This run uses the IHP SG13G2 PDK with a modified .lib file. The gates' delay, capacitance and power values were changed, so the results differ from those of the original IHP SG13G2. The other PDK files (.lef, .gds, wire RC) are unchanged.

File: src/rtl/branch_target_predictor_pkg.sv
// Shared types and helpers for the branch target buffer.
package branch_target_predictor_pkg;

    typedef logic [31:0] word_t;

    // Direction counter encodings for the default 2-bit configuration.
    localparam logic [1:0] BTB_CTR_WEAK_T  = 2'b10;
    localparam logic [1:0] BTB_CTR_WEAK_NT = 2'b01;

    // A resolved instruction was mispredicted if the direction was wrong, or
    // both agreed on taken but the carried target differs from the real one.
    function automatic logic btb_mispredict(input logic pred_taken, input word_t pred_target,
                                            input logic taken, input word_t target);
        return (pred_taken != taken) || (taken && pred_taken && (pred_target != target));
    endfunction

endpackage

File: src/rtl/branch_target_predictor_if.sv
// Fetch lookup, MEM-stage update and statistics bundle of the BTB.
interface branch_target_predictor_if import branch_target_predictor_pkg::*; #(
    parameter int STAT_W = 16
);
    word_t             lookup_pc;
    logic              pred_hit;
    logic              pred_taken;
    word_t             pred_target;
    logic              upd_en;
    word_t             upd_pc;
    logic              upd_taken;
    word_t             upd_target;
    logic              upd_is_jump;
    logic              upd_pred_taken;
    word_t             upd_pred_target;
    logic              flush_all;
    logic [STAT_W-1:0] stat_updates;
    logic [STAT_W-1:0] stat_mispred;

    modport master (
        output lookup_pc, upd_en, upd_pc, upd_taken, upd_target, upd_is_jump,
               upd_pred_taken, upd_pred_target, flush_all,
        input  pred_hit, pred_taken, pred_target, stat_updates, stat_mispred
    );

    modport slave (
        input  lookup_pc, upd_en, upd_pc, upd_taken, upd_target, upd_is_jump,
               upd_pred_taken, upd_pred_target, flush_all,
        output pred_hit, pred_taken, pred_target, stat_updates, stat_mispred
    );
endinterface

File: src/rtl/branch_target_predictor_sat_counter.sv
// Saturating up-counter used for the BTB statistics; it sticks at all ones.
module sat_counter #(
    parameter int W = 16
) (
    input  logic         CLK,
    input  logic         nRST,
    input  logic         en,
    input  logic         inc,
    output logic [W-1:0] q
);

    // Count one event per enabled cycle, holding at the maximum value.
    always_ff @(posedge CLK or negedge nRST) begin
        if (!nRST) begin
            q <= '0;
        end else if (en && inc && (q != '1)) begin
            q <= q + W'(1);
        end
    end

endmodule

File: src/rtl/branch_target_predictor.sv
// Direct-mapped branch target buffer with saturating direction counters.
// Lookup is combinational on the fetch PC; updates come from MEM resolution.
module branch_target_predictor import branch_target_predictor_pkg::*; #(
    parameter int ENTRIES = 16,
    parameter int CTR_W   = 2,
    parameter int STAT_W  = 16
) (
    input  logic                     CLK,
    input  logic                     nRST,
    branch_target_predictor_if.slave bus
);

    localparam int IDX_W = $clog2(ENTRIES);
    localparam int TAG_W = 30 - IDX_W;

    localparam logic [CTR_W-1:0] CTR_MAX     = '1;
    localparam logic [CTR_W-1:0] CTR_WEAK_T  = CTR_W'(1) << (CTR_W - 1);
    localparam logic [CTR_W-1:0] CTR_WEAK_NT = CTR_WEAK_T - CTR_W'(1);

    typedef struct packed {
        logic             valid;
        logic [TAG_W-1:0] tag;
        word_t            target;
        logic [CTR_W-1:0] ctr;
    } btb_entry_t;

    btb_entry_t entries [ENTRIES];

    logic [IDX_W-1:0] l_idx;
    logic [TAG_W-1:0] l_tag;
    btb_entry_t       l_entry;
    logic [IDX_W-1:0] u_idx;
    logic [TAG_W-1:0] u_tag;
    btb_entry_t       u_entry;
    logic             u_hit;
    logic             accepted;
    logic             mispred;
    logic             unused_pc_bits;

    function automatic logic [CTR_W-1:0] ctr_inc(input logic [CTR_W-1:0] c);
        return (c == CTR_MAX) ? c : c + CTR_W'(1);
    endfunction

    function automatic logic [CTR_W-1:0] ctr_dec(input logic [CTR_W-1:0] c);
        return (c == '0) ? c : c - CTR_W'(1);
    endfunction

    assign l_idx          = bus.lookup_pc[IDX_W+1:2];
    assign l_tag          = bus.lookup_pc[31:IDX_W+2];
    assign u_idx          = bus.upd_pc[IDX_W+1:2];
    assign u_tag          = bus.upd_pc[31:IDX_W+2];
    assign unused_pc_bits = ^bus.upd_pc[1:0];

    // Fetch-side prediction from the current (pre-update) entry contents.
    always_comb begin
        l_entry         = entries[l_idx];
        bus.pred_hit    = l_entry.valid && (l_entry.tag == l_tag);
        bus.pred_taken  = bus.pred_hit && l_entry.ctr[CTR_W-1];
        bus.pred_target = bus.pred_taken ? l_entry.target : bus.lookup_pc + 32'd4;
    end

    // Resolve-side hit detection and mispredict classification.
    always_comb begin
        u_entry  = entries[u_idx];
        u_hit    = u_entry.valid && (u_entry.tag == u_tag);
        accepted = bus.upd_en && !bus.flush_all;
        mispred  = btb_mispredict(bus.upd_pred_taken, bus.upd_pred_target,
                                  bus.upd_taken, bus.upd_target);
    end

    // Entry array: flush beats update; a taken miss allocates over any alias.
    always_ff @(posedge CLK or negedge nRST) begin
        if (!nRST) begin
            for (int i = 0; i < ENTRIES; i++) begin
                entries[i] <= '{valid: 1'b0, tag: '0, target: '0, ctr: CTR_WEAK_NT};
            end
        end else if (bus.flush_all) begin
            for (int i = 0; i < ENTRIES; i++) begin
                entries[i].valid <= 1'b0;
            end
        end else if (bus.upd_en) begin
            if (u_hit) begin
                if (bus.upd_is_jump) begin
                    entries[u_idx].ctr    <= CTR_MAX;
                    entries[u_idx].target <= bus.upd_target;
                end else if (bus.upd_taken) begin
                    entries[u_idx].ctr    <= ctr_inc(u_entry.ctr);
                    entries[u_idx].target <= bus.upd_target;
                end else begin
                    entries[u_idx].ctr    <= ctr_dec(u_entry.ctr);
                end
            end else if (bus.upd_taken) begin
                entries[u_idx] <= '{valid:  1'b1,
                                    tag:    u_tag,
                                    target: bus.upd_target,
                                    ctr:    (bus.upd_is_jump ? CTR_MAX : CTR_WEAK_T)};
            end
        end
    end

    sat_counter #(.W(STAT_W)) u_stat_updates (
        .CLK  (CLK),
        .nRST (nRST),
        .en   (accepted),
        .inc  (1'b1),
        .q    (bus.stat_updates)
    );

    sat_counter #(.W(STAT_W)) u_stat_mispred (
        .CLK  (CLK),
        .nRST (nRST),
        .en   (accepted),
        .inc  (mispred),
        .q    (bus.stat_mispred)
    );

endmodule

File: src/flat_wrapper.sv
// flat-port wrapper written by rule: the top's interface ports become plain ports
module branch_target_predictor_flat import branch_target_predictor_pkg::*;
#(
    parameter int ENTRIES = 16,
    parameter int CTR_W   = 2,
    parameter int STAT_W  = 16
)
  (CLK, nRST, bus_lookup_pc, bus_upd_en, bus_upd_pc, bus_upd_taken, bus_upd_target, bus_upd_is_jump, bus_upd_pred_taken, bus_upd_pred_target, bus_flush_all, bus_pred_hit, bus_pred_taken, bus_pred_target, bus_stat_updates, bus_stat_mispred);
  branch_target_predictor_if #(.STAT_W(STAT_W)) bus_i ();
  input  logic CLK;
  input  logic nRST;
  input wire logic [$bits(bus_i.lookup_pc)-1:0] bus_lookup_pc;
  input wire logic [$bits(bus_i.upd_en)-1:0] bus_upd_en;
  input wire logic [$bits(bus_i.upd_pc)-1:0] bus_upd_pc;
  input wire logic [$bits(bus_i.upd_taken)-1:0] bus_upd_taken;
  input wire logic [$bits(bus_i.upd_target)-1:0] bus_upd_target;
  input wire logic [$bits(bus_i.upd_is_jump)-1:0] bus_upd_is_jump;
  input wire logic [$bits(bus_i.upd_pred_taken)-1:0] bus_upd_pred_taken;
  input wire logic [$bits(bus_i.upd_pred_target)-1:0] bus_upd_pred_target;
  input wire logic [$bits(bus_i.flush_all)-1:0] bus_flush_all;
  output wire logic [$bits(bus_i.pred_hit)-1:0] bus_pred_hit;
  output wire logic [$bits(bus_i.pred_taken)-1:0] bus_pred_taken;
  output wire logic [$bits(bus_i.pred_target)-1:0] bus_pred_target;
  output wire logic [$bits(bus_i.stat_updates)-1:0] bus_stat_updates;
  output wire logic [$bits(bus_i.stat_mispred)-1:0] bus_stat_mispred;
  assign bus_i.lookup_pc = bus_lookup_pc;
  assign bus_i.upd_en = bus_upd_en;
  assign bus_i.upd_pc = bus_upd_pc;
  assign bus_i.upd_taken = bus_upd_taken;
  assign bus_i.upd_target = bus_upd_target;
  assign bus_i.upd_is_jump = bus_upd_is_jump;
  assign bus_i.upd_pred_taken = bus_upd_pred_taken;
  assign bus_i.upd_pred_target = bus_upd_pred_target;
  assign bus_i.flush_all = bus_flush_all;
  assign bus_pred_hit = bus_i.pred_hit;
  assign bus_pred_taken = bus_i.pred_taken;
  assign bus_pred_target = bus_i.pred_target;
  assign bus_stat_updates = bus_i.stat_updates;
  assign bus_stat_mispred = bus_i.stat_mispred;
  branch_target_predictor #(.ENTRIES(ENTRIES), .CTR_W(CTR_W), .STAT_W(STAT_W)) u_core (.CLK(CLK), .nRST(nRST), .bus(bus_i));
endmodule
File: config.mk
export PLATFORM = ihp-sg13g2
export DESIGN_NAME = branch_target_predictor_flat
export DESIGN_NICKNAME = d
export VERILOG_FILES = /design/src/rtl/branch_target_predictor_pkg.sv /design/src/rtl/branch_target_predictor_if.sv /design/src/rtl/branch_target_predictor_sat_counter.sv /design/src/rtl/branch_target_predictor.sv /design/src/flat_wrapper.sv
export SDC_FILE = /design/constraint.sdc
export NUM_CORES = 2
export LEC_CHECK = 0
export ABC_AREA = 1
export BUFFER_PORTS_ARGS = -buffer_cell sg13g2_buf_2
export CAP_MARGIN = 5
export CORE_UTILIZATION = 40
export DETAILED_ROUTE_END_ITERATION = 16
export GPL_TIMING_DRIVEN = 0
export LIB_FILES = /design/modified/sg13g2_stdcell_typ_1p20V_25C.lib
export SETUP_SLACK_MARGIN = 0.4
export SYNTH_ARGS = -nofsm -noshare
export SYNTH_HDL_FRONTEND = slang
export SYNTH_SLANG_ARGS = --single-unit
File: constraint.sdc
create_clock -name CLK -period 4.6 [get_ports CLK]
set_input_delay 0.69 -clock CLK [delete_from_list [all_inputs] [get_ports CLK]]
set_output_delay 0.69 -clock CLK [all_outputs]
set_load 0.05 [all_outputs]
File: ihp-sg13g2_excerpts/config.mk
# Some lines of ihp-sg13g2/config.mk
# The design's config.mk overrides what is set with ?=.
export DONT_USE_CELLS += \
sg13g2_lgcp_1 \
sg13g2_sighold \
sg13g2_slgcp_1 \
sg13g2_dfrbp_2
export IO_PLACER_V ?= Metal2
export IO_PLACER_H ?= Metal3
export CORE_MARGIN ?= 17.5
export PLACE_DENSITY ?= 0.65
export MIN_ROUTING_LAYER    ?= Metal2
export MAX_ROUTING_LAYER    ?= Metal5
File: ihp-sg13g2_excerpts/tech.lef
# Some lines of ihp-sg13g2/lef/sg13g2_tech.lef
LAYER Metal2
  TYPE ROUTING ;
  DIRECTION VERTICAL ;
  PITCH 0.48 ;
  WIDTH 0.20 ;
END Metal2
LAYER Metal3
  TYPE ROUTING ;
  DIRECTION HORIZONTAL ;
  PITCH 0.42 ;
  WIDTH 0.20 ;
END Metal3
LAYER Metal4
  TYPE ROUTING ;
  DIRECTION VERTICAL ;
  PITCH 0.48 ;
  WIDTH 0.20 ;
END Metal4
LAYER Metal5
  TYPE ROUTING ;
  DIRECTION HORIZONTAL ;
  PITCH 0.42 ;
  WIDTH 0.20 ;
END Metal5
# Some lines of ihp-sg13g2/lef/sg13g2_stdcell.lef
SITE CoreSite
  CLASS CORE ;
  SIZE 0.48 BY 3.78 ;
END CoreSite
File: ihp-sg13g2_excerpts/setRC.tcl
# Some lines of ihp-sg13g2/setRC.tcl
# Resistance in kohm and capacitance in pF, per um of wire. Final timing uses extracted values instead.
set_layer_rc -layer Metal2 -resistance 2.53519E-03 -capacitance 1.69121E-04
set_layer_rc -layer Metal3 -resistance 1.54329E-03 -capacitance 1.82832E-04
set_layer_rc -layer Metal4 -resistance 6.31424E-04 -capacitance 1.66454E-04
set_layer_rc -layer Metal5 -resistance 6.84051E-04 -capacitance 8.57431E-05
set_wire_rc -signal -resistance 2.07259E-03 -capacitance 1.73072E-04
set_wire_rc -clock -resistance 2.48603E-03 -capacitance 1.44812E-04
File: ihp-sg13g2_excerpts/modified/cells.lib
/* modified .lib (not the original values) */
/* An excerpt, not the whole library; the values are the modified ones that the flow read. Cells:
   for some kinds of gate, the type with the most total area after synthesis. Some cells of the
   worst setup path after synthesis are included. Delay tables are given for some arcs of that path,
   cut to the rows and columns near its slews and loads. Where several tables fit an arc's edges,
   the slowest sets its delay; tables that set no delay on this path are left out. The other tables
   are samples, cut to their first index points. Other cells, attributes and tables are omitted. */
/* /design/modified/sg13g2_stdcell_typ_1p20V_25C.lib (modified) */
library (sg13g2_stdcell_typ_1p20V_25C) {
  delay_model : table_lookup;
  capacitive_load_unit (1,pf);
  leakage_power_unit : "1pW";
  time_unit : "1ns";
  voltage_unit : "1V";
  input_threshold_pct_fall : 50;
  input_threshold_pct_rise : 50;
  nom_voltage : 1.2;
  output_threshold_pct_fall : 50;
  output_threshold_pct_rise : 50;
  slew_lower_threshold_pct_fall : 20;
  slew_lower_threshold_pct_rise : 20;
  slew_upper_threshold_pct_fall : 80;
  slew_upper_threshold_pct_rise : 80;
  power_lut_template (POWER_7x7ds1) {
    variable_1 : input_transition_time;
    variable_2 : total_output_net_capacitance;
  }
  lu_table_template (TIMING_DELAY_7x7ds1) {
    variable_1 : input_net_transition;
    variable_2 : total_output_net_capacitance;
  }
  power_lut_template (passive_POWER_7x1ds1) {
    variable_1 : input_transition_time;
  }
  cell (sg13g2_a21oi_1) {
    area : 9.072;
    cell_leakage_power : 174.005;
    pin (Y) {
      direction : "output";
      function : "!((A1*A2)+B1)";
      max_capacitance : 0.3;
      timing () {
        related_pin : "B1";
        timing_sense : negative_unate;
        timing_type : combinational;
        when : "(A1 * !A2)";
        cell_rise (TIMING_DELAY_7x7ds1) {
          index_1 ("0.0186, 0.0966, 0.174");
          index_2 ("0.039, 0.0648");
          values ( \
            "0.330206, 0.513845", \
            "0.373852, 0.558057", \
            "0.41635, 0.600502" \
          );
        }
      }
      internal_power () {
        related_pin : "B1";
        rise_power (POWER_7x7ds1) {
          index_1 ("0.0186, 0.0966");
          index_2 ("0.001, 0.0234");
          values ( \
            "0.00209454, 0.00251245", \
            "0.00203902, 0.00228001" \
          );
        }
      }
    }
    pin (A1) {
      direction : "input";
      capacitance : 0.00325503;
    }
    pin (A2) {
      direction : "input";
      capacitance : 0.00329345;
    }
    pin (B1) {
      direction : "input";
      capacitance : 0.00310855;
    }
  }
  cell (sg13g2_and2_1) {
    area : 9.072;
    cell_leakage_power : 172.013;
    pin (X) {
      direction : "output";
      function : "(A*B)";
      max_capacitance : 0.3;
      timing () {
        related_pin : "A";
        timing_sense : positive_unate;
        timing_type : combinational;
        cell_rise (TIMING_DELAY_7x7ds1) {
          index_1 ("0.0186, 0.0966");
          index_2 ("0.001, 0.0234");
          values ( \
            "0.053701, 0.109416", \
            "0.0797746, 0.136278" \
          );
        }
      }
    }
    pin (A) {
      direction : "input";
      capacitance : 0.00272054;
    }
    pin (B) {
      direction : "input";
      capacitance : 0.00271365;
    }
  }
  cell (sg13g2_buf_16) {
    area : 45.36;
    cell_leakage_power : 1607.05;
    pin (X) {
      direction : "output";
      function : "A";
      max_capacitance : 4.8;
    }
    pin (A) {
      direction : "input";
      capacitance : 0.0139809;
    }
  }
  cell (sg13g2_buf_4) {
    area : 14.5152;
    pin (X) {
      direction : "output";
      function : "A";
      max_capacitance : 1.2;
      timing () {
        related_pin : "A";
        timing_sense : positive_unate;
        timing_type : combinational;
        cell_rise (TIMING_DELAY_7x7ds1) {
          index_1 ("0.0186, 0.0966, 0.174");
          index_2 ("0.001, 0.0936");
          values ( \
            "0.100625, 0.20799", \
            "0.159838, 0.268883", \
            "0.201738, 0.314294" \
          );
        }
      }
    }
    pin (A) {
      direction : "input";
      capacitance : 0.00303576;
    }
  }
  cell (sg13g2_dfrbpq_1) {
    area : 48.9888;
    cell_leakage_power : 821.931;
    pin (Q) {
      direction : "output";
      function : "IQ";
      max_capacitance : 0.3;
      timing () {
        related_pin : "CLK";
        timing_sense : non_unate;
        timing_type : rising_edge;
        cell_rise (TIMING_DELAY_7x7ds1) {
          index_1 ("0.0186, 0.0966, 0.174");
          index_2 ("0.001, 0.0234");
          values ( \
            "0.198516, 0.281376", \
            "0.246231, 0.329822", \
            "0.278831, 0.362268" \
          );
        }
      }
    }
    pin (CLK) {
      direction : "input";
      capacitance : 0.00235423;
      internal_power () {
        rise_power (passive_POWER_7x1ds1) {
          index_1 ("0.0186, 0.0966");
          values ( \
            "0.00706995, 0.00682272" \
          );
        }
      }
    }
    pin (D) {
      direction : "input";
      capacitance : 0.00120668;
    }
    pin (RESET_B) {
      direction : "input";
      capacitance : 0.00432366;
    }
    ff (IQ,IQN) {
      clear : "RESET_B'";
      clocked_on : "CLK";
      next_state : "D";
    }
  }
  cell (sg13g2_inv_1) {
    area : 5.4432;
    cell_leakage_power : 68.0435;
    pin (Y) {
      direction : "output";
      function : "!(A)";
      max_capacitance : 0.3;
      timing () {
        related_pin : "A";
        timing_sense : negative_unate;
        timing_type : combinational;
        cell_rise (TIMING_DELAY_7x7ds1) {
          index_1 ("0.0186, 0.0966, 0.174");
          index_2 ("0.001, 0.0234");
          values ( \
            "0.0170687, 0.0704644", \
            "0.0330617, 0.105725", \
            "0.0410512, 0.133655" \
          );
        }
      }
    }
    pin (A) {
      direction : "input";
      capacitance : 0.00237998;
    }
  }
  cell (sg13g2_mux2_1) {
    area : 18.144;
    cell_leakage_power : 470.507;
    pin (X) {
      direction : "output";
      function : "(!S*A0)+(S*A1)";
      max_capacitance : 0.3;
      timing () {
        related_pin : "A0";
        timing_sense : positive_unate;
        timing_type : combinational;
        cell_rise (TIMING_DELAY_7x7ds1) {
          index_1 ("0.0186, 0.0966, 0.174");
          index_2 ("0.001, 0.0234, 0.039");
          values ( \
            "0.0917597, 0.173782, 0.225339", \
            "0.133007, 0.215416, 0.267085", \
            "0.161076, 0.244522, 0.296357" \
          );
        }
      }
    }
    pin (A0) {
      direction : "input";
      capacitance : 0.00297519;
    }
    pin (A1) {
      direction : "input";
      capacitance : 0.00308653;
    }
    pin (S) {
      direction : "input";
      capacitance : 0.00540383;
    }
  }
  cell (sg13g2_nand2_1) {
    area : 7.2576;
    cell_leakage_power : 104.807;
    pin (Y) {
      direction : "output";
      function : "!(A*B)";
      max_capacitance : 0.3;
    }
    pin (A) {
      direction : "input";
      capacitance : 0.00271277;
    }
    pin (B) {
      direction : "input";
      capacitance : 0.00279943;
    }
  }
  cell (sg13g2_nand2_2) {
    area : 10.8864;
    pin (Y) {
      direction : "output";
      function : "!(A*B)";
      max_capacitance : 0.6;
      timing () {
        related_pin : "B";
        timing_sense : negative_unate;
        timing_type : combinational;
        cell_rise (TIMING_DELAY_7x7ds1) {
          index_1 ("0.0186, 0.0966");
          index_2 ("0.001, 0.0468");
          values ( \
            "0.0292891, 0.107486", \
            "0.0580395, 0.15887" \
          );
        }
      }
    }
    pin (A) {
      direction : "input";
      capacitance : 0.00525612;
    }
    pin (B) {
      direction : "input";
      capacitance : 0.00537034;
    }
  }
  cell (sg13g2_nor2_1) {
    area : 7.2576;
    cell_leakage_power : 82.0943;
    pin (Y) {
      direction : "output";
      function : "!(A+B)";
      max_capacitance : 0.3;
      timing () {
        related_pin : "B";
        timing_sense : negative_unate;
        timing_type : combinational;
        cell_fall (TIMING_DELAY_7x7ds1) {
          index_1 ("0.0186, 0.0966, 0.174, 0.3294");
          index_2 ("0.001, 0.0234");
          values ( \
            "0.0208418, 0.0700536", \
            "0.0410367, 0.113792", \
            "0.0518164, 0.146449", \
            "0.0654257, 0.195281" \
          );
        }
      }
      internal_power () {
        related_pin : "B";
        rise_power (POWER_7x7ds1) {
          index_1 ("0.0186, 0.0966, 0.174");
          index_2 ("0.001, 0.0234, 0.039");
          values ( \
            "0.00152439, 0.00180951, 0.00181122", \
            "0.00146746, 0.00163666, 0.0016609", \
            "0.00157262, 0.00162156, 0.00163455" \
          );
        }
      }
    }
    pin (A) {
      direction : "input";
      capacitance : 0.00270621;
    }
    pin (B) {
      direction : "input";
      capacitance : 0.00259796;
    }
  }
  cell (sg13g2_nor4_1) {
    area : 10.8864;
    pin (Y) {
      direction : "output";
      function : "!(A+B+C+D)";
      max_capacitance : 0.3;
      timing () {
        related_pin : "A";
        timing_sense : negative_unate;
        timing_type : combinational;
        cell_rise (TIMING_DELAY_7x7ds1) {
          index_1 ("0.0186, 0.0966, 0.174");
          index_2 ("0.001, 0.0234, 0.039");
          values ( \
            "0.110076, 0.363472, 0.537671", \
            "0.134103, 0.388239, 0.56288", \
            "0.150111, 0.406583, 0.581569" \
          );
        }
      }
    }
    pin (A) {
      direction : "input";
      capacitance : 0.00265821;
    }
    pin (B) {
      direction : "input";
      capacitance : 0.00267267;
    }
    pin (C) {
      direction : "input";
      capacitance : 0.00264537;
    }
    pin (D) {
      direction : "input";
      capacitance : 0.00252101;
    }
  }
  cell (sg13g2_o21ai_1) {
    area : 9.072;
    cell_leakage_power : 183.628;
    pin (Y) {
      direction : "output";
      function : "!((A1+A2)*B1)";
      max_capacitance : 0.3;
      timing () {
        related_pin : "A1";
        timing_sense : negative_unate;
        timing_type : combinational;
        cell_rise (TIMING_DELAY_7x7ds1) {
          index_1 ("0.0186, 0.0966, 0.174");
          index_2 ("0.001, 0.0234");
          values ( \
            "0.098257, 0.328732", \
            "0.140162, 0.376367", \
            "0.167409, 0.417135" \
          );
        }
      }
    }
    pin (A1) {
      direction : "input";
      capacitance : 0.0023938;
    }
    pin (A2) {
      direction : "input";
      capacitance : 0.00237183;
    }
    pin (B1) {
      direction : "input";
      capacitance : 0.00227884;
    }
  }
  cell (sg13g2_or2_1) {
    area : 9.072;
    cell_leakage_power : 206.811;
    pin (X) {
      direction : "output";
      function : "(A+B)";
      max_capacitance : 0.3;
      timing () {
        related_pin : "A";
        timing_sense : positive_unate;
        timing_type : combinational;
        cell_rise (TIMING_DELAY_7x7ds1) {
          index_1 ("0.0186, 0.0966");
          index_2 ("0.001, 0.0234");
          values ( \
            "0.0603124, 0.130905", \
            "0.100078, 0.17123" \
          );
        }
      }
    }
    pin (A) {
      direction : "input";
      capacitance : 0.0021725;
    }
    pin (B) {
      direction : "input";
      capacitance : 0.00202147;
    }
  }
  cell (sg13g2_xnor2_1) {
    area : 14.5152;
    cell_leakage_power : 260.988;
    pin (Y) {
      direction : "output";
      function : "!(A^B)";
      max_capacitance : 0.3;
      timing () {
        related_pin : "A";
        timing_sense : non_unate;
        timing_type : combinational;
        cell_rise (TIMING_DELAY_7x7ds1) {
          index_1 ("0.0186, 0.0966");
          index_2 ("0.001, 0.0234");
          values ( \
            "0.0788743, 0.270302", \
            "0.11881, 0.316945" \
          );
        }
      }
    }
    pin (A) {
      direction : "input";
      capacitance : 0.004385;
    }
    pin (B) {
      direction : "input";
      capacitance : 0.00396888;
    }
  }
}
(results with the modified .lib)
# == After elaboration in Yosys (flattened, before gate mapping) ==
# Cells that the tools add are included.
# word_totals
register_bits,1008
out_inout_bits,66
# classes
n_addsub,5
order_cmp,3
n_eq_ne,7
n_mux,43
bitwise_logic,3
n_reduce_logical,18
# ops
operator,n
bitwise mux 976 bit,6
2-to-1 mux 976 bit,5
demux 61 bit (select 4 bit),3
binary-select mux 61 bit (select 4 bit),2
2-to-1 mux 61 bit,5
== test 26 bit,2
2-to-1 mux 34 bit,1
adder 16 x 1 -> 16 bit (second input constant),2
adder 32 x 3 -> 32 bit (second input constant),1
2-to-1 mux 32 bit,1
inequality test 16 bit (second input constant),2
inequality test 32 bit,1
2-to-1 mux 1 bit,17
greater-or-equal comparator 5 bit (second input constant),2
logical AND 1 bit,10
inverter 4 -> 5 bit,2
2-to-1 mux 2 bit,3
less-than comparator 5 x 1 -> 1 bit (second input constant),1
nonzero test 2 bit,2
AND reduction 3 bit,1
nonzero test 3 bit,1
adder 2 x 1 -> 2 bit (second input constant),1
== test 2 bit (second input constant),1
zero test 2 bit,1
other kinds (6),6

# == Longest topological paths before layout ==
# logic_depth
depth_word,13
mapped_depth,28

# == Cells and area by module ==
# A second synthesis with hierarchy kept.
# hier_totals
hier_cells,8994
hier_area_um2,115094.1
# modules_own_cells
module,n_inst,cells_each,area_per_inst_um2,seq_area_each_um2
branch_target_predictor,1,8766,111791.9,47813.1
sat_counter,2,114,1651.1,783.8

# == Worst setup path before layout ==
# OpenSTA, ideal clock, no wires.
# synth_path
path_type,input to output
startpoint,in bus_lookup_pc[3]
endpoint,out bus_pred_target[0]
t_arrival_ns,2.958
required_time_ns,3.910
path_slack_ns,0.952
stages,19
path_buffers,6
cell_sequence,buf_8 nand2_2 buf_4 buf_4 buf_4 nor2b_1 nor4_1 nor3_1 nor2_1 nor2_1 nor2_1 nand2_1 nor4_1 nand3_1 nor3_1 buf_2 buf_2 nor2_1 a21oi_1
# synth_via
elab_chain_len,8
# synth_lines
item,line_no,source
start: declaration,flat_wrapper.sv:12,input wire logic [$bits(bus_i.lookup_pc)-1:0] bus_lookup_pc;
inverter 4 -> 5 bit (implied by the code) (*),branch_target_predictor.sv:56,l_entry = entries[l_idx];
binary-select mux 61 bit (select 4 bit) (*),branch_target_predictor.sv:56,
2-to-1 mux 61 bit (implied by the code) (*) (2 in series),branch_target_predictor.sv:56,
== test 26 bit,branch_target_predictor.sv:57,bus.pred_hit = l_entry.valid && (l_entry.tag == l_tag);
logical AND 1 bit,branch_target_predictor.sv:57,
logical AND 1 bit (*),branch_target_predictor.sv:58,bus.pred_taken = bus.pred_hit && l_entry.ctr[CTR_W-1];
net bus_pred_taken,flat_wrapper.sv:22,output wire logic [$bits(bus_i.pred_taken)-1:0] bus_pred_taken;
2-to-1 mux 32 bit (*),branch_target_predictor.sv:59,bus.pred_target = bus.pred_taken ? l_entry.target : bus.lookup_pc + 32'd4;
end: declaration,flat_wrapper.sv:23,output wire logic [$bits(bus_i.pred_target)-1:0] bus_pred_target;
# The timed path passes the listed nets; every way through them passes the cells marked *. The select of a mux whose other input is x is not followed.

# == Final worst setup path ==
# layout_path
startpoint,in bus_lookup_pc[2]
endpoint,out bus_pred_target[23]
# layout_via
elab_chain_len,8
word_cells_on_any_way,9
classes_between,1 x add/sub; 1 x eq/ne; 4 x mux; 1 x bitwise; 2 x reduce/logical
# layout_lines
item,line_no
inverter 4 -> 5 bit (implied by the code),branch_target_predictor.sv:56
binary-select mux 61 bit (select 4 bit),branch_target_predictor.sv:56
2-to-1 mux 61 bit (implied by the code) (2 in series),branch_target_predictor.sv:56
== test 26 bit,branch_target_predictor.sv:57
logical AND 1 bit,branch_target_predictor.sv:57
logical AND 1 bit,branch_target_predictor.sv:58
2-to-1 mux 32 bit (*),branch_target_predictor.sv:59
# Mark *: on every way between the ends. The rest lies on a longest branch, timed or not. The select of a mux whose other input is x is not followed.

# == Use of the excerpt's cells after synthesis ==
# synth_cell_usage
cell,n,total_area_um2
dfrbpq_1,1008,49380.7
nor2_1,1924,13963.6
a21oi_1,1205,10931.8
inv_1,1215,6613.5
buf_16,68,3084.5
nand2_1,275,1995.8
o21ai_1,160,1451.5
nor4_1,118,1284.6
xnor2_1,57,827.4
buf_4,28,406.4
and2_1,40,362.9
nand2_2,16,174.2
mux2_1,3,54.4
or2_1,2,18.1
other types (23),2859,29383.7
total,8978,119933.1

# == Worst setup path after synthesis, arc by arc ==
# OpenSTA, ideal clock, no wires.
# synth_path_start
path_type,input to output
input_arrival_ns,0.6900
# synth_arcs
cell,pins,edge_in_out,input_transition_ns,load_cap_pF,arc_delay_ns,out_arrival_ns
buf_8,A->X,fall->fall,0.0000,0.0166,0.0847,0.7747
nand2_2,B->Y,fall->rise,0.0302,0.0032,0.0374,0.8121
buf_4,A->X,rise->rise,0.0263,0.0147,0.1224,0.9345
buf_4,A->X,rise->rise,0.0461,0.0252,0.1498,1.0843
buf_4,A->X,rise->rise,0.0612,0.0267,0.1630,1.2473
nor2b_1,A->Y,rise->fall,0.0638,0.0027,0.0372,1.2845
nor4_1,B->Y,fall->rise,0.0238,0.0026,0.1257,1.4102
nor3_1,C->Y,rise->fall,0.1058,0.0027,0.0519,1.4621
nor2_1,A->Y,fall->rise,0.0491,0.0054,0.0735,1.5356
nor2_1,B->Y,rise->fall,0.0646,0.0055,0.0453,1.5810
nor2_1,A->Y,fall->rise,0.0369,0.0028,0.0550,1.6360
nand2_1,A->Y,rise->fall,0.0411,0.0027,0.0526,1.6886
nor4_1,A->Y,fall->rise,0.0385,0.0029,0.1379,1.8264
nand3_1,C->Y,rise->fall,0.1079,0.0054,0.1352,1.9616
nor3_1,A->Y,fall->rise,0.0988,0.0022,0.1077,2.0694
buf_2,A->X,rise->rise,0.0681,0.0120,0.1375,2.2069
buf_2,A->X,rise->rise,0.0542,0.0745,0.2593,2.4662
nor2_1,B->Y,rise->fall,0.2274,0.0030,0.0662,2.5324
a21oi_1,B1->Y,fall->rise,0.0491,0.0500,0.4257,2.9581
# synth_path_end
t_arrival_ns,2.9581
required_time_ns,3.9100
path_slack_ns,0.9519

(results with the modified .lib)
==> results <==
- Setup repair after global routing could not meet its margin everywhere.
- The final non-filler cell area is between 100000 and 150000 µm².
- The power per unit of standard cell area is 162 nW/µm².
- The count of cells in the finished layout, fillers not included, comes to 10200.
- Detailed routing inserted a total of 77900 vias.
- Summed over all failing endpoints, the final setup total negative slack is 0 ns.
- The growth of design area from synthesis to finish is 19.7%.
- The count of distinct cell types in the synthesized netlist is 37.
- The clock reaches the later pin of the worst-skew pair after 0.63 ns.
- Across all register-to-register paths, the minimum setup slack is 0.91 ns.
- The checks that failed: max-fanout violations.
- The maximum fanout along the worst path is 8.
- The floorplan die height is about 580 µm.
- The run finished, with violations left.
- Summed over all nets, wire length on Metal4 after detailed routing comes to ~110000 µm.
- The overall overflow remaining after global route is 0.
- The number of hold violations in the final report is 0.
- The number of clock buffers added by TritonCTS is 175.
- The cell accounting for the most synthesized area is sg13g2_dfrbpq_1.
- The die is a little under 600 µm wide.
- The flip-flop and latch count after synthesis is 1008.
- For this run, the total global-route usage over all layers was measured as 19.2%.
- Once the floorplan was initialized, standard cells occupied 40.3% of the core.
- The net count reported at finish is 10300.
- The worst-case IR drop observed on VDD is 5.14 mV.
- After technology mapping, the gate count stands at 8978.
- The number of nets still failing antenna checks after routing is 0.
- The data arrival at the endpoint of the critical path is between 3 and 4 ns.
- The maximum clock skew at final layout is 0.0298 ns.
- After floorplanning, the core was divided into 144 placement rows.
- The synthesized netlist net count is slightly above 9000.
- Fill cells in the final layout number 17500.
- The count of inserted antenna diode cells is 0.
- The transition time of the tightest slew-check pin is ~0.95 ns.
- After detailed placement, the design holds a cell count of 9948.
- The share of the cycle needed by the critical path after routing is 98.3%.
- The type of the tightest min-delay check is in -> reg.
- The wire length on Metal2 is approximately 190000 µm.
- The count of endpoints failing setup in the final report is 0.
- The largest net degree at the start of global routing is 17.
- The final routed DRC violation total is 0.
- The synthesized netlist occupies a cell area of approximately 120000 µm².
- The setup path with the least slack is of type in -> out.
- TritonCTS built the clock tree.
- After clock tree synthesis, the clock-pin slew on the worst setup and hold paths is about 0.040 ns.
- The via count of the first global-routing pass is about 69000.
- The initial antenna violation count was 10.
- The first routing iteration left between 10000 and 15000 violations.
- The I/O pin count is 201.
- Timing would allow up to 221 MHz.
- The most common cell after layout, fill and taps aside is sg13g2_nor2_1.
- The tree is rooted in a sg13g2_buf_16.
- At the worst endpoint, the required time is between 3 and 4 ns.
- Counting I/O delays and the setup requirement, the final critical path takes approximately 4.5 ns.
- The maximum clock insertion buffer count is 4.
- CTS saw 1008 sinks.
- The inserted tap cell count is 0.
- The max-fanout violation count is 1.
- The first TritonRoute pass finished after 8 iterations.
- The final number of max-transition violations is 0.
- The die covers 339000 µm².
- In the layout the commonest cells are 1892 x sg13g2_nor2_1, 1207 x sg13g2_inv_1, 1168 x sg13g2_a21oi_1.
- Max-cap violations in this run came to 0.
- The area of the placeable core is 298000 µm².
- The routability congestion estimate from global placement is roughly 0.65.
- The sequential-to-total area share from yosys stat is 41.2%.
- Cells with a size suffix above 1 make up 18.3% of the layout.
- The global-route wire length before repair is 690000 µm.
- The post-detailed-placement cell area is 127000 µm².
- The mean area per synthesized cell is between 10 and 15 µm².
- The worst setup path is launched from a primary input.
- The clock tree synthesis step divided the H-tree into 5 levels.
- During placement, the flow inserted port buffers numbering around 130.
- The final layout contains routed wiring with a total length of 525000 µm.
- By area the synthesized netlist is led by sg13g2_dfrbpq_1 41%, sg13g2_nor2_1 12%, sg13g2_a21oi_1 9.1%, sg13g2_nor3_1 6.1%, sg13g2_inv_1 5.5%.
- The wire-length estimate of the detail-placed layout is 413000 µm.
- The per-cell via count in the routed design is 7.63.
- The leakage power is 13400 nW.
- For this run, the number of Yosys warnings is 1.
- The kind of end point of the critical path is an output pin.
- The worst hold slack after final layout is 0.292 ns.
- The top-area cell type share of the netlist area is 41.2%.
- The total length of routed Metal3 wires is 211000 µm.
- Once layout is complete, the utilization of the core stands at 48.2%.
- After detailed routing, the average wire length per cell comes to 51.4 µm.
- The relative slew slack is between 60% and 70%.
==> through the flow <==
step / total power, mW / setup WS (ns)
after detailed placement: 14.9 / -3.36
after floorplan: 12.7 / 0.952
final: 23.3 / 0.0782
after global routing: 23.9 / 0.0165
after global placement: 15.0 / -13.72
after CTS: 22.7 / 0.0947
==> metal layers <==
metal	track usage [%]	share of wire, %
Metal2	40.0	36
Metal3	29.2	40
Metal5	1.08	3.5
Metal4	7.93	20
==> critical path: stages <==
cell and delay [ns]:
sg13g2_buf_16 0.07, sg13g2_buf_16 0.11, sg13g2_buf_8 0.14, sg13g2_buf_16 0.13
sg13g2_buf_16 0.12, sg13g2_buf_16 0.11, sg13g2_buf_16 0.11, sg13g2_buf_2 0.20
sg13g2_buf_8 0.21, sg13g2_buf_2 0.24, sg13g2_buf_8 0.21, sg13g2_o21ai_1 0.21
sg13g2_a221oi_1 0.53, sg13g2_nor3_2 0.16, sg13g2_nor2_1 0.12, sg13g2_a21oi_2 0.23
sg13g2_buf_8 0.21
==> sequential cells by signal (all words and copies together) (netlist names) <==
signal and flops:
u_core.u_stat_updates.q 16, u_core.entries 976, u_core.u_stat_mispred.q 16
==> power breakdown <==
group          switching [mW]  internal (mW)  total, mW
logic                    3.63           1.81       5.44
clock network            2.76           4.97       7.74
registers               0.900           9.18       10.1
total                    7.29           16.0       23.3
==> timing repair <==
action	CTS	global route
endpoints found under the hold margin	0	0
endpoints found under the setup margin	995	869
resized for setup	912	299
hold buffers	0	0
pin swaps	76	62
cloned	0	0
setup buffers	47	32
==> synthesized netlist by cell type, drive strengths merged <==
library cell	instances
and4	5
inv	1250
a22oi	302
and2	40
xor2	2
o21ai	160
buf	805
nor3	808
nand3	15
a21oi	1207
xnor2	57
a221oi	115
nor4	124
nor2b	274
nor2	2459
or4	1
and3	4
nand4	12
a21o	11
nand2	291
nand3b	6
or2	2
mux2	3
nand2b	17
dfrbpq	1008
==> final cells by class <==
class	count	area (µm²)	share of cell area [%]
buffer	805	13000	9.02
clock buffer	177	8030	5.59
inverter	1250	6920	4.82
multi-input combinational	5915	53600	37.3
sequential	1008	49400	34.4
timing repair buffer	1049	12700	8.84
==> path summary, 6_finish.rpt <==
| check | startpoint | to | cells past startpoint |
|---|---|---|---|
| worst max-delay path | bus_lookup_pc[2] | bus_pred_target[23] | 17 |
| worst min-delay path | bus_upd_pc[11] | u_core.entries[954] | 3 |
| worst max register to register | u_core.entries[114] | u_core.entries[341] | 18 |
| worst min register to register | u_core.u_stat_mispred.q[15] | u_core.u_stat_mispred.q[15] | 2 |
| max in group asynchronous | nRST | u_core.entries[290] | 8 |
| min in group asynchronous | nRST | u_core.entries[432] | 4 |
==> logic make-up (layout without fill, tap and decap cells) <==
| logic type | count (synthesis) | count (layout) | share of synthesized area (%) |
|---|---|---|---|
| and+or+nand+nor | 4058 | 4058 | 28.5 |
| DFF | 1008 | 1008 | 41.2 |
| muxes | 3 | 3 | 0.0454 |
| xor gates and xnor gates | 59 | 59 | 0.714 |
| buffers and inverters | 2055 | 3281 | 14.9 |
| AOI/OAI and AO/OA | 1795 | 1795 | 14.6 |
Power figures use the tool's default switching activity.
